$ cat src/rtl/spi_master_multi.sv
// ---------------------------------------------------------------------------
// spi_master_multi
//
// Memory-mapped SPI master shared by all SPI devices on the Hack bus.
// Supports CS_COUNT software-controlled chip selects, SPI modes 0..3,
// 8- or 16-bit frames, a programmable sck divider and sticky overrun
// detection for writes that arrive while a frame is in flight.
//
// Ports:
//   clk    system clock
//   reset  asynchronous, active-high reset
//   load   one-cycle write strobe from the memory decoder
//   sel    register select: 0 DATA, 1 CONFIG/STATUS, 2 CS, 3 reserved
//   in     write data (CPU outM)
//   out    read data, combinational mux on sel
//   miso   serial data in
//   mosi   serial data out (idles high)
//   sck    serial clock (idles at CPOL)
//   cs     active-low chip selects, cs = ~csreg
//
// Register map:
//   write sel=1 : [0] CPHA, [1] CPOL, [2] W16, [15:8] DIV
//   read  sel=1 : {busy, ovr, 5'b0, W16, CPOL, CPHA, 6'b0}
// ---------------------------------------------------------------------------
`timescale 1ns/1ps
module spi_master_multi #(
   parameter int CS_COUNT    = 4,
   parameter int DIV_WIDTH   = 8,
   parameter int DEFAULT_DIV = 1
) (
   input  logic                clk,
   input  logic                reset,
   input  logic                load,
   input  logic [1:0]          sel,
   input  logic [15:0]         in,
   output logic [15:0]         out,
   input  logic                miso,
   output logic                mosi,
   output logic                sck,
   output logic [CS_COUNT-1:0] cs
);

   typedef enum logic {
      IDLE  = 1'b0,
      SHIFT = 1'b1
   } state_t;

   state_t state_reg, state_next;

   // configuration
   logic                 cpha_reg;
   logic                 cpol_reg;
   logic                 w16_reg;
   logic [DIV_WIDTH-1:0] div_reg;

   // transfer engine
   logic [DIV_WIDTH-1:0] div_cnt_reg;   // cycles left in the current half-period
   logic [4:0]           edge_cnt_reg;  // index of the next sck edge (0 .. 2N-1)
   logic [15:0]          tx_reg;        // outgoing bits, next bit at [15]
   logic [15:0]          rx_shift_reg;  // incoming bits, newest at [0]
   logic [15:0]          rx_reg;        // last completed frame
   logic                 sck_reg;
   logic                 mosi_reg;
   logic                 ovr_reg;
   logic [CS_COUNT-1:0]  cs_reg;

   // decoded control
   logic        busy;
   logic        half_done;
   logic        last_edge;
   logic        leading;
   logic        wr_idle;
   logic        start;
   logic [15:0] frame;
   logic [15:0] rx_word;

   always_comb begin
      busy      = (state_reg == SHIFT);
      // an sck edge happens on the clock where the half-period counter is spent
      half_done = busy && (div_cnt_reg == '0);
      last_edge = half_done && (edge_cnt_reg == (w16_reg ? 5'd31 : 5'd15));
      // sck always starts at CPOL, so even-numbered edges move away from it
      leading   = ~edge_cnt_reg[0];
      wr_idle   = load && !busy;
      start     = wr_idle && (sel == 2'd0);
      // 8-bit frames are left-justified so the shifter always emits from [15]
      frame     = w16_reg ? in : {in[7:0], 8'h00};
      // with CPHA=1 the final sample lands on the very edge that ends the
      // frame, so it is merged in here rather than taken from the shifter
      rx_word   = cpha_reg ? {rx_shift_reg[14:0], miso} : rx_shift_reg;
   end

   // -----------------------------------------------------------------------
   // FSM
   // -----------------------------------------------------------------------
   always_ff @(posedge clk or posedge reset) begin
      if (reset) begin
         state_reg <= IDLE;
      end else begin
         state_reg <= state_next;
      end
   end

   always_comb begin
      state_next = state_reg;
      case (state_reg)
         IDLE:    if (start)     state_next = SHIFT;
         SHIFT:   if (last_edge) state_next = IDLE;
         default:                state_next = IDLE;
      endcase
   end

   // -----------------------------------------------------------------------
   // Registers and shift engine
   // -----------------------------------------------------------------------
   always_ff @(posedge clk or posedge reset) begin
      if (reset) begin
         cpha_reg     <= 1'b0;
         cpol_reg     <= 1'b0;
         w16_reg      <= 1'b0;
         div_reg      <= DIV_WIDTH'(DEFAULT_DIV);
         div_cnt_reg  <= '0;
         edge_cnt_reg <= '0;
         tx_reg       <= '0;
         rx_shift_reg <= '0;
         rx_reg       <= '0;
         sck_reg      <= 1'b0;
         mosi_reg     <= 1'b1;
         ovr_reg      <= 1'b0;
         cs_reg       <= '0;
      end else begin
         // any access during a frame is dropped and flagged; the frame
         // itself carries on untouched
         if (load && busy) begin
            ovr_reg <= 1'b1;
         end

         if (wr_idle) begin
            case (sel)
               2'd0: begin
                  div_cnt_reg  <= div_reg;
                  edge_cnt_reg <= '0;
                  rx_shift_reg <= '0;
                  sck_reg      <= cpol_reg;
                  if (cpha_reg) begin
                     // first bit appears on the first leading edge
                     tx_reg <= frame;
                  end else begin
                     // MSB must already be on the line before the first edge
                     mosi_reg <= frame[15];
                     tx_reg   <= {frame[14:0], 1'b0};
                  end
               end
               2'd1: begin
                  cpha_reg <= in[0];
                  cpol_reg <= in[1];
                  w16_reg  <= in[2];
                  div_reg  <= in[8 +: DIV_WIDTH];
                  ovr_reg  <= 1'b0;
                  sck_reg  <= in[1];
               end
               2'd2: begin
                  cs_reg <= in[CS_COUNT-1:0];
               end
               default: ;
            endcase
         end

         if (half_done) begin
            div_cnt_reg  <= div_reg;
            edge_cnt_reg <= edge_cnt_reg + 5'd1;
            sck_reg      <= ~sck_reg;

            if (leading) begin
               if (cpha_reg) begin
                  mosi_reg <= tx_reg[15];
                  tx_reg   <= {tx_reg[14:0], 1'b0};
               end else begin
                  rx_shift_reg <= {rx_shift_reg[14:0], miso};
               end
            end else begin
               if (cpha_reg) begin
                  rx_shift_reg <= {rx_shift_reg[14:0], miso};
               end else if (!last_edge) begin
                  mosi_reg <= tx_reg[15];
                  tx_reg   <= {tx_reg[14:0], 1'b0};
               end
            end

            // the final edge is always a trailing edge: sck lands back on
            // CPOL, the line idles high and the completed word is published
            if (last_edge) begin
               sck_reg  <= cpol_reg;
               mosi_reg <= 1'b1;
               rx_reg   <= w16_reg ? rx_word : {8'h00, rx_word[7:0]};
            end
         end else if (busy) begin
            div_cnt_reg <= div_cnt_reg - DIV_WIDTH'(1);
         end
      end
   end

   // -----------------------------------------------------------------------
   // Read mux
   // -----------------------------------------------------------------------
   always_comb begin
      out = '0;
      case (sel)
         2'd0:    out = rx_reg;
         2'd1:    out = {busy, ovr_reg, 5'b00000, w16_reg, cpol_reg, cpha_reg, 6'b000000};
         2'd2:    out = 16'(cs_reg);
         default: out = '0;
      endcase
   end

   // -----------------------------------------------------------------------
   // Pins
   // -----------------------------------------------------------------------
   assign sck  = sck_reg;
   assign mosi = mosi_reg;

   for (genvar gi = 0; gi < CS_COUNT; gi++) begin : g_cs
      assign cs[gi] = ~cs_reg[gi];
   end

endmodule
$ cat config.mk
export PLATFORM = ihp-sg13g2
export DESIGN_NAME = spi_master_multi
export DESIGN_NICKNAME = d
export VERILOG_FILES = /design/src/rtl/spi_master_multi.sv
export SDC_FILE = /design/constraint.sdc
export NUM_CORES = 1
export LEC_CHECK = 0
export ABC_AREA = 1
export BUFFER_PORTS_ARGS = -buffer_cell sg13g2_buf_1
export CORE_ASPECT_RATIO = 1.5
export CORE_MARGIN = 24
export CORE_UTILIZATION = 55
export DETAILED_ROUTE_END_ITERATION = 16
export PLACE_DENSITY_LB_ADDON = 0.08
export SLEW_MARGIN = 15
export SYNTH_ARGS = -nofsm -noshare
export SYNTH_HDL_FRONTEND = slang
export SYNTH_SLANG_ARGS = --single-unit
$ cat constraint.sdc
create_clock -name clk -period 2.76 [get_ports clk]
set_input_delay 0.138 -clock clk [delete_from_list [all_inputs] [get_ports clk]]
set_output_delay 0.138 -clock clk [all_outputs]
set_load 0.02 [all_outputs]
# == Yosys cells after proc, flatten, opt, wreduce, memory -nomap -nowiden ==
# Cells that the tools add are included.
# word_totals
romBits,0
latchBits,0
regBits,80
input_bits,22
ramBits,0
mem_count,0
output_inout_bits,22
wordCells,88
# classes
reduce_logical,19
mul,0
n_addsub,2
div_mod_pow,0
bitwise_logic,6
magnitude_cmp,0
muxes,44
n_eq_ne,3
n_shift,0
# ops
cell,n
2-to-1 mux 16 bit,17
case mux 16 bit (3 select lines),1
2-to-1 mux 8 bit,4
2-to-1 mux 5 bit,4
2-to-1 mux 1 bit,16
AND reduction 2 bit,6
nonzero test 3 bit,3
zero test 8 bit,1
"subtractor 8 x 1 -> 8 bit, second input constant",1
NOT 1 bit,6
"adder 5 x 1 -> 5 bit, second input constant",1
== test 5 bit,1
logical AND 1 bit,5
case mux 1 bit (2 select lines),2
nonzero test 2 bit,2
"== test 2 x 1 -> 1 bit, second input constant",1
"== test 2 bit, second input constant",1
zero test 2 bit,1
zero test 1 bit,1

# == Logic depth before layout (Yosys ltp) ==
# Gate-level depths: netlist (run 1).
# logic_depth
ltp_word,8
depth_mapped,12

# == Worst setup path after synthesis (run 1) ==
# Ideal clock, no wire load.
# synth_timing
path_kind,flip-flop to flip-flop
from,register div_cnt_reg[0]
to,register div_cnt_reg[3]
t_required_ns,2.633
period_less_slack_ns,1.180
path_buffers,3
stages_incl_launch_ff,11
arrival_ns,1.053
setup_slack_ns,1.580
setup_time_ns,0.127
cell_sequence,dfrbpq_1 nor2_2 nand4_1 buf_4 nor4_2 buf_8 nor2_1 buf_4 a21oi_1 o21ai_1 o21ai_1
# synth_via
elab_chain_len,4
# synth_lines
element,line,rtl
start: declaration,57,logic [DIV_WIDTH-1:0] div_cnt_reg;
start signal: assignment,141,div_cnt_reg <= div_reg;
start signal: assignment,170,div_cnt_reg <= div_reg;
start signal: assignment,198,div_cnt_reg <= div_cnt_reg - DIV_WIDTH'(1);
branches (longest 4 deep; another with subtractor 8 x 1 -> 8 bit),-,
# Several ways; the timed one is not identified.
# A chain may end at the register's enable or synchronous reset.

# == Final worst setup path (run 1) ==
# layout_timing
from,register div_cnt_reg[0]
to,register rx_shift_reg[10]
# layout_via
elab_chain_len,3
# layout_lines
element,line,rtl
zero test 8 bit,80,half_done = busy && (div_cnt_reg == '0);
logical AND 1 bit,80,
2-to-1 mux 16 bit,169,if (half_done) begin
end signal: assignment,179,"rx_shift_reg <= {rx_shift_reg[14:0], miso};"
end signal: assignment,183,"rx_shift_reg <= {rx_shift_reg[14:0], miso};"
end: declaration,60,logic [15:0] rx_shift_reg;
# Every way passes these cells.

==> run metrics, run 1 <==
outcome=complete, but fails checks; failing checks=max-fanout violations; # H-tree levels=4; # setup viols final=0; post-cts sizing count=0; post-synthesis sequential area ratio=48.2%; reg-to-reg endpoint=rx_shift_reg[10]; die height=197 um; period utilisation layout=66.8%; RSZ-0062 raised after global routing=no; later-pin clock latency in the skew report=300 ps; Hold Path End=div_reg[0]; Max Fclk=542 MHz; post-route setup slack=915 ps; TritonCTS buffer count=17; VDD IR-drop max=5050 uV; Wirelength per Cell=23.8 um; Hold Path Depth=2; Setup crit start kind=flip-flop; Critical R2R Launch=div_cnt_reg[0]; combinational share of power=18.1%; total iterations of the first detailed-routing run=5; Critical Path Max Stage Delay=410 ps; drt via density=6.24; Worst Setup Path Type=reg2reg; dominant cell type by area after synthesis=dfrbpq_1; Max Cap Viol=0; PwrDens=424 mW/mm2; max-fanout violation count=1; die area=0.0290 mm2; most frequent cells in the layout=buf_1, o21ai_1, inv_1; CTS sink cnt=80; Mapped Area=0.00813 mm2; final core utilization=65.3%; antenna viol nets, final=0; post-synthesis register bit count=80; dpl ws=950 ps; NetSw=0.935 mW; 1st-iter DRT viols=283; CTS max path bufs=2; share of cells above drive strength 1=5.08%; WHS=26.3 ps; endpoint class of the critical path=flip-flop; R2R setup slack=920 ps; Synth cell types=27; initial antenna violation count=0; Synth area leaders=dfrbpq_1, o21ai_1, inv_1; clock root cell=buf_8; Worst Max-Slew Pin Slew=430 ps; final net count=693; Max FO, Critical Path=8; GR Overflow Total=0; global placement routability congestion=0.516; worst path arrival time=2000 ps; Placed Instances=652; Syn Nets=607; Clk pin slew, worst setup/hold paths=30 ps; area grow syn2layout=14.0%; Reg power frac=50.6%; worst rel slew slack=82.9%; Well Taps=0; DRC viols=0; setup TNS=0 ps; Clock power frac=31.3%; commonest non-fill, non-tap cell in the layout=buf_1; Clock Skew=12.8 ps; internal power=3.00 mW; WL final=15,900 um; sw frac=23.8%; WP data required=2920 ps; Synth warnings=1; Core ar.=0.0142 mm2; first-pass GRT wire length=25,300 um; total number of vias=4,176; Final Non-Filler Cells=669; Most common cell on crit path=buf_1; Initial Utilization=57.3%; cts hold-fix bufs=0; TritonCTS clock tree=built; port buffer count=43; Ports=44; vias in the first global route=3,983; Antenna Cells=0; Die W=147 um; Post-Syn Instances=585; instance area at placement=0.00853 mm2; Final Hold Violating Endpoints=0; Leakage=356 nW; Tmin final=1840 ps; # rows=38; Max stage delay cell, worst path=nor4_2; hold_sp=in[8]; Synth Area per Inst=13.9 um2; All-Layer GR Usage=7.69%; setup repair bufs after CTS=0; Yosys top cell area share=48.2%; Max Transition Viols Final=0; largest net degree at the start of global routing=17; worst min-delay path class=in2reg; total chip power=3.93 mW; worst r2r path cells=7; crit-path cells=nor2_2 -> nand4_1 -> nor4_2 -> nand2_2 -> buf_1 -> buf_1 -> o21ai_1; post-route cell area=0.00928 mm2; dpl hpwl=12,500 um
cell usage after synthesis:
library cell	instances
o21ai_1	97
inv_1	96
dfrbpq_1	80
nand2_1	65
nor2_1	57
a21oi_1	56
nand3_1	38
buf_1	14
a22oi_1	13
buf_2	13
nand4_1	10
a21o_1	6
nand2_2	5
mux2_1	4
nand2b_1	4
nor2_2	4
buf_4	3
buf_8	3
nor2b_1	3
nor3_1	3
xnor2_1	3
inv_4	2
nor2b_2	2
a21oi_2	1
inv_2	1
inv_8	1
nor4_2	1
power by group through the flow:
stage	logic [mW]	clock network, mW	registers, mW
final	0.711	1.23	1.99
after global routing	0.797	1.29	2.01
after CTS	0.706	1.25	1.99
after detailed placement	0.698	0	2.01
after global placement	0.680	0	2.00
after floorplan	0.541	0	1.97
critical path, delay by kind of cell (launching register included):
family | cells | cell delay, ps
AO/OA/AOI/OAI | 1 | 120
flip-flops | 1 | 210
AND/OR/NAND/NOR | 4 | 1040
buffers and inverters | 2 | 340
kinds of logic (layout without fill, tap and decap cells):
kind of cell / after synthesis / in the layout / share of synthesized area (%)
buf+inv: 133 / 217 / 11.1
flops: 80 / 80 / 48.2
compound gates: 173 / 173 / 19.9
xor+xnor: 3 / 3 / 0.535
simple gates: 192 / 192 / 19.4
mux: 4 / 4 / 0.892
worst max path at each step:
stage	startpoint	cells after the start	to
6_report	div_cnt_reg[0]	7	rx_shift_reg[10]
3_3_place_gp	div_cnt_reg[0]	7	rx_shift_reg[4]
3_5_place_dp	div_cnt_reg[0]	9	rx_reg[10]
5_1_grt	div_cnt_reg[0]	7	rx_shift_reg[10]
2_1_floorplan	reset	1	busy
4_1_cts	div_cnt_reg[0]	7	rx_shift_reg[10]
per-layer routing:
metal,GRT usage (%),share of wire [%],wire (um),vias to the layer above
Metal5,0,0.094,15,-
Metal4,0.110,5.0,800,2
Metal3,11.2,43,6820,136
Metal2,20.5,52,8290,1892
Metal1,-,-,-,2146
cell type report:
cell class                 count  area [um2]
clock buffer                  17         749
fill                         750        4930
inverter                     100         570
multi-input combinational    372        3310
sequential                    80        3920
timing repair buffer         100         726
(Power assumes the default switching activity.)
==> inputs of run 2 (changes only) <==
--- a/config.mk
+++ b/config.mk
@@ -9,7 +9,7 @@
 export BUFFER_PORTS_ARGS = -buffer_cell sg13g2_buf_1
 export CORE_ASPECT_RATIO = 1.5
 export CORE_MARGIN = 24
-export CORE_UTILIZATION = 55
+export CORE_UTILIZATION = 54
 export DETAILED_ROUTE_END_ITERATION = 16
 export PLACE_DENSITY_LB_ADDON = 0.08
 export SLEW_MARGIN = 15
==> constraint.sdc (replaced) <==
create_clock -name clk -period 1.6 [get_ports clk]
set_input_delay 0.08 -clock clk [delete_from_list [all_inputs] [get_ports clk]]
set_output_delay 0.08 -clock clk [all_outputs]
set_load 0.02 [all_outputs]
==> run metrics, run 2 (same netlist as run 1, synthesis figures left out) <==
Leakage=379 nW; TritonCTS clock tree=built; period utilisation layout=90.9%; setup TNS=0 ps; worst rel slew slack=86.1%; post-route setup slack=145 ps; Critical R2R Launch=div_cnt_reg[0]; CP Depth=9; final net count=713; WP data required=1770 ps; GR Overflow Total=0; Metal3 Use GR=11.3%; All-Layer GR Usage=7.64%; Wirelength per Cell=23.0 um; dpl ws=110 ps; VDD IR-drop max=5890 uV; first-pass GRT wire length=25,200 um; instance area at placement=0.00861 mm2; R2R setup slack=150 ps; Final Non-Filler Cells=689; initial antenna violation count=0; Tmin final=1450 ps; # setup viols final=0; Metal4 Resource Use GR=0.500%; dpl hpwl=12,600 um; Critical Path Max Stage Delay=210 ps; Die W=148 um; Clk pin slew, worst setup/hold paths=30 ps; DRC viols=0; CP Capture Point=tx_reg[4]; Max Transition Viols Final=0; Metal2 Resource Use GR=19.7%; CTS max path bufs=2; area grow syn2layout=17.5%; endpoint class of the critical path=flip-flop; Clock Skew=4.35 ps; Max FO, Critical Path=8; crit path from=div_cnt_reg[0]; Well Taps=0; die area=0.0294 mm2; vias in the first global route=4,076; Worst Max-Slew Pin Slew=350 ps; worst path buffer plus inverter count=4; most frequent cells in the layout=buf_1, o21ai_1, inv_1; total iterations of the first detailed-routing run=4; CTS sink cnt=80; Worst Setup Path Type=reg2reg; failing checks=max-fanout violations; Ports=44; global route hottest layer=Metal2; cell family with the largest share of critical-path delay=buffers and inverters; largest net degree at the start of global routing=17; antenna viol nets, final=0; PwrDens=710 mW/mm2; Initial Utilization=55.3%; global placement routability congestion=0.534; worst path arrival time=1620 ps; outcome=complete, but fails checks; Max Cap Viol=0; Setup crit start kind=flip-flop; post-cts sizing count=0; Core ar.=0.0147 mm2; WL final=15,900 um; Final Hold Violating Endpoints=0; commonest non-fill, non-tap cell in the layout=buf_1; total number of vias=4,214; share of cells above drive strength 1=6.39%; RSZ-0062 raised after global routing=no; port buffer count=43; 1st-iter DRT viols=273; crit-path cells=nor2_2 -> nand4_1 -> buf_2 -> nor4_2 -> buf_2 -> buf_1 -> buf_1 -> nor2_1 -> a21oi_1; multi-input logic area=0.00331 mm2; reg-to-reg endpoint=tx_reg[4]; die height=198 um; final core utilization=64.9%; TritonCTS buffer count=17; flip-flop and latch area=0.00392 mm2; drt via density=6.12; worst min-delay path class=in2reg; # fillers=773; Max stage delay cell, worst path=dfrbpq_1; max-fanout violation count=1; later-pin clock latency in the skew report=290 ps; Antenna Cells=0; # rows=39; worst r2r path cells=9; Max Fclk=687 MHz; post-route cell area=0.00955 mm2; Placed Instances=659; clock root cell=buf_8; # H-tree levels=4
-- run 2: cell types whose count changed in the layout (fill, tap and decap cells not counted), sizes merged --
cell and change:
buf +9, dlygate4sd3 +11
-- run 2: what timing repair did --
item                                    4_1_cts  5_1_grt
hold buffers                                 11        0
hold endpoints to repair                     11        0
setup buffers                                 0        2
endpoints found under the setup margin        0       15
-- run 2: layout make-up --
| class | instances | area share [%] |
|---|---|---|
| Inverter | 100 | 5.98 |
| Sequential cell | 80 | 41.0 |
| Clock buffer | 17 | 7.84 |
| Multi-Input combinational cell | 372 | 34.7 |
| Timing Repair Buffer | 120 | 10.5 |
-- run 2: per-stage QoR --
step / total power, mW / hold slack (ps)
2_1_floorplan: 4.33 / 152
3_3_place_gp: 4.63 / 269
3_5_place_dp: 4.66 / 272
4_1_cts: 6.80 / 13.5
5_1_grt: 7.07 / 35.2
6_report: 6.78 / 22.9
-- run 2: layer usage --
metal   share of wire (%)  wire, um
Metal5                  0         0
Metal4                4.4       693
Metal3                 42      6670
Metal2                 54      8500
-- run 2: how the worst min path moves through the flow --
stage,from,end,slack [ps],cells past startpoint
floorplan,in[8],div_reg[0],150,1
global placement,in[8],div_reg[0],270,2
detailed placement,in[11],div_reg[3],270,3
CTS,in[14],div_reg[6],10,2
global route,reset,rx_shift_reg[4],40,2
finish,in[14],div_reg[6],20,2
-- run 2: power by group --
group	internal, mW	switching, mW
Clock	1.49	0.618
Combinational	0.445	0.786
Sequential	3.25	0.187
Total	5.19	1.59
==> inputs of run 3 (changes only) <==
--- a/config.mk
+++ b/config.mk
@@ -12,6 +12,7 @@
 export CORE_UTILIZATION = 54
 export DETAILED_ROUTE_END_ITERATION = 16
 export PLACE_DENSITY_LB_ADDON = 0.08
+export REMOVE_ABC_BUFFERS = 1
 export SLEW_MARGIN = 15
 export SYNTH_ARGS = -nofsm -noshare
 export SYNTH_HDL_FRONTEND = slang
==> run metrics, run 3 (same netlist as run 1, synthesis figures left out) <==
Worst Max-Slew Pin Slew=362 ps; cell family with the largest share of critical-path delay=simple AND/OR/NAND/NOR gates; RSZ-0062 raised after global routing=no; WHS=26.1 ps; 1st-iter DRT viols=313; WL final=15,700 um; clock root cell=buf_8; TritonCTS clock tree=built; Tmin final=1460 ps; DRC viols=0; period utilisation layout=91.1%; crit-path cells=nor2_2 -> nand4_1 -> buf_1 -> nor3_1 -> nand3_1 -> buf_2 -> nand2_2 -> nand2_1 -> nand3_1 -> a21oi_1; Placed Instances=664; Well Taps=0; Max Fclk=686 MHz; worst path buffer plus inverter count=2; most frequent cells in the layout=buf_1, o21ai_1, inv_1; final net count=716; Critical Path Max Stage Delay=210 ps; setup repair bufs after CTS=0; Metal4 Resource Use GR=0.109%; drt via density=6.03; Max Cap Viol=0; vias in the first global route=4,159; later-pin clock latency in the skew report=300 ps; area grow syn2layout=18.0%; Core ar.=0.0147 mm2; worst path arrival time=1630 ps; max-fanout violation count=1; Max stage delay cell, worst path=dfrbpq_1; TritonCTS buffer count=17; Clk pin slew, worst setup/hold paths=30 ps; Most common cell on crit path=nand3_1; largest net degree at the start of global routing=17; endpoint class of the critical path=flip-flop; setup TNS=0 ps; WP data required=1770 ps; die area=0.0294 mm2; # setup viols final=0; dpl ws=133 ps; Max FO, Critical Path=7; PwrDens=708 mW/mm2; Max Transition Viols Final=0; share of cells above drive strength 1=6.94%; antenna viol nets, final=0; total chip power=6.80 mW; Setup crit start kind=flip-flop; first-pass GRT wire length=25,300 um; VDD IR-drop max=6530 uV; final core utilization=65.2%; Antenna Cells=0; total number of vias=4,171; port buffer count=43; # H-tree levels=4; instance area at placement=0.00866 mm2; GR Overflow Total=0; failing checks=max-fanout violations; # rows=39; post-route setup slack=142 ps; worst rel slew slack=85.6%; outcome=complete, but fails checks; Die W=148 um; R2R setup slack=140 ps; worst min-delay path class=in2reg; Worst Setup Path Type=reg2reg; Leakage=375 nW; Final Hold Violating Endpoints=0; Ports=44; global placement routability congestion=0.493; commonest non-fill, non-tap cell in the layout=buf_1; post-route cell area=0.00960 mm2; CTS max path bufs=2; Metal2 Resource Use GR=20.1%; Initial Utilization=55.3%; Final Non-Filler Cells=692; CTS sink cnt=80; dpl hpwl=12,100 um; total iterations of the first detailed-routing run=5; initial antenna violation count=0; Clock Skew=6.27 ps; die height=198 um; Metal3 Use GR=11.3%; Wirelength per Cell=22.7 um; All-Layer GR Usage=7.65%; global route hottest layer=Metal2
-- run 3: changes by cell type in the layout (fill, tap and decap cells not counted) --
cell / previous run / this run
inv_2: 2 / 1
inv_1: 95 / 96
buf_2: 6 / 12
buf_8: 1 / 3
buf_4: 3 / 0
buf_1: 100 / 98
-- run 3: final cells by class --
| type | count | area, um2 |
|---|---|---|
| fill | 777 | 5120 |
| sequential | 80 | 3920 |
| multi-input combinational | 372 | 3310 |
| timing repair buffer | 123 | 1050 |
| clock buffer | 17 | 749 |
| inverter | 100 | 570 |
-- run 3: report_power, final --
group	switching, mW	internal, mW	total (mW)
Clock	0.626	1.49	2.12
Sequential	0.177	3.25	3.43
Combinational	0.796	0.452	1.25
Total	1.60	5.20	6.80
-- run 3: worst paths after layout --
check,start,end,cells past startpoint
setup / recovery,div_cnt_reg[0],tx_reg[1],10
hold / removal,in[15],div_reg[7],2
setup reg to reg,div_cnt_reg[0],tx_reg[1],10
hold reg to reg,rx_reg[10],rx_reg[10],2
max in group asynchronous,reset,rx_shift_reg[5],4
min in group asynchronous,reset,rx_reg[2],2
-- run 3: repair_timing --
action                     CTS  global route
setup endpoints to repair    0             9
hold endpoints to repair    11             0
hold buffers                11             0
resized for setup            0             5
-- run 3: per-layer routing --
layer | vias up | wire, um
Metal1 | 2192 | -
Metal4 | 4 | 668
Metal2 | 1860 | 8610
Metal5 | - | 24
Metal3 | 115 | 6420
-- run 3: worst register-to-register path, stage delays in order, from the launching register on --
cell and delay [ps]:
dfrbpq_1 210, nor2_2 110, nand4_1 180, buf_1 150
nor3_1 140, nand3_1 130, buf_2 140, nand2_2 100
nand2_1 80, nand3_1 50, a21oi_1 60
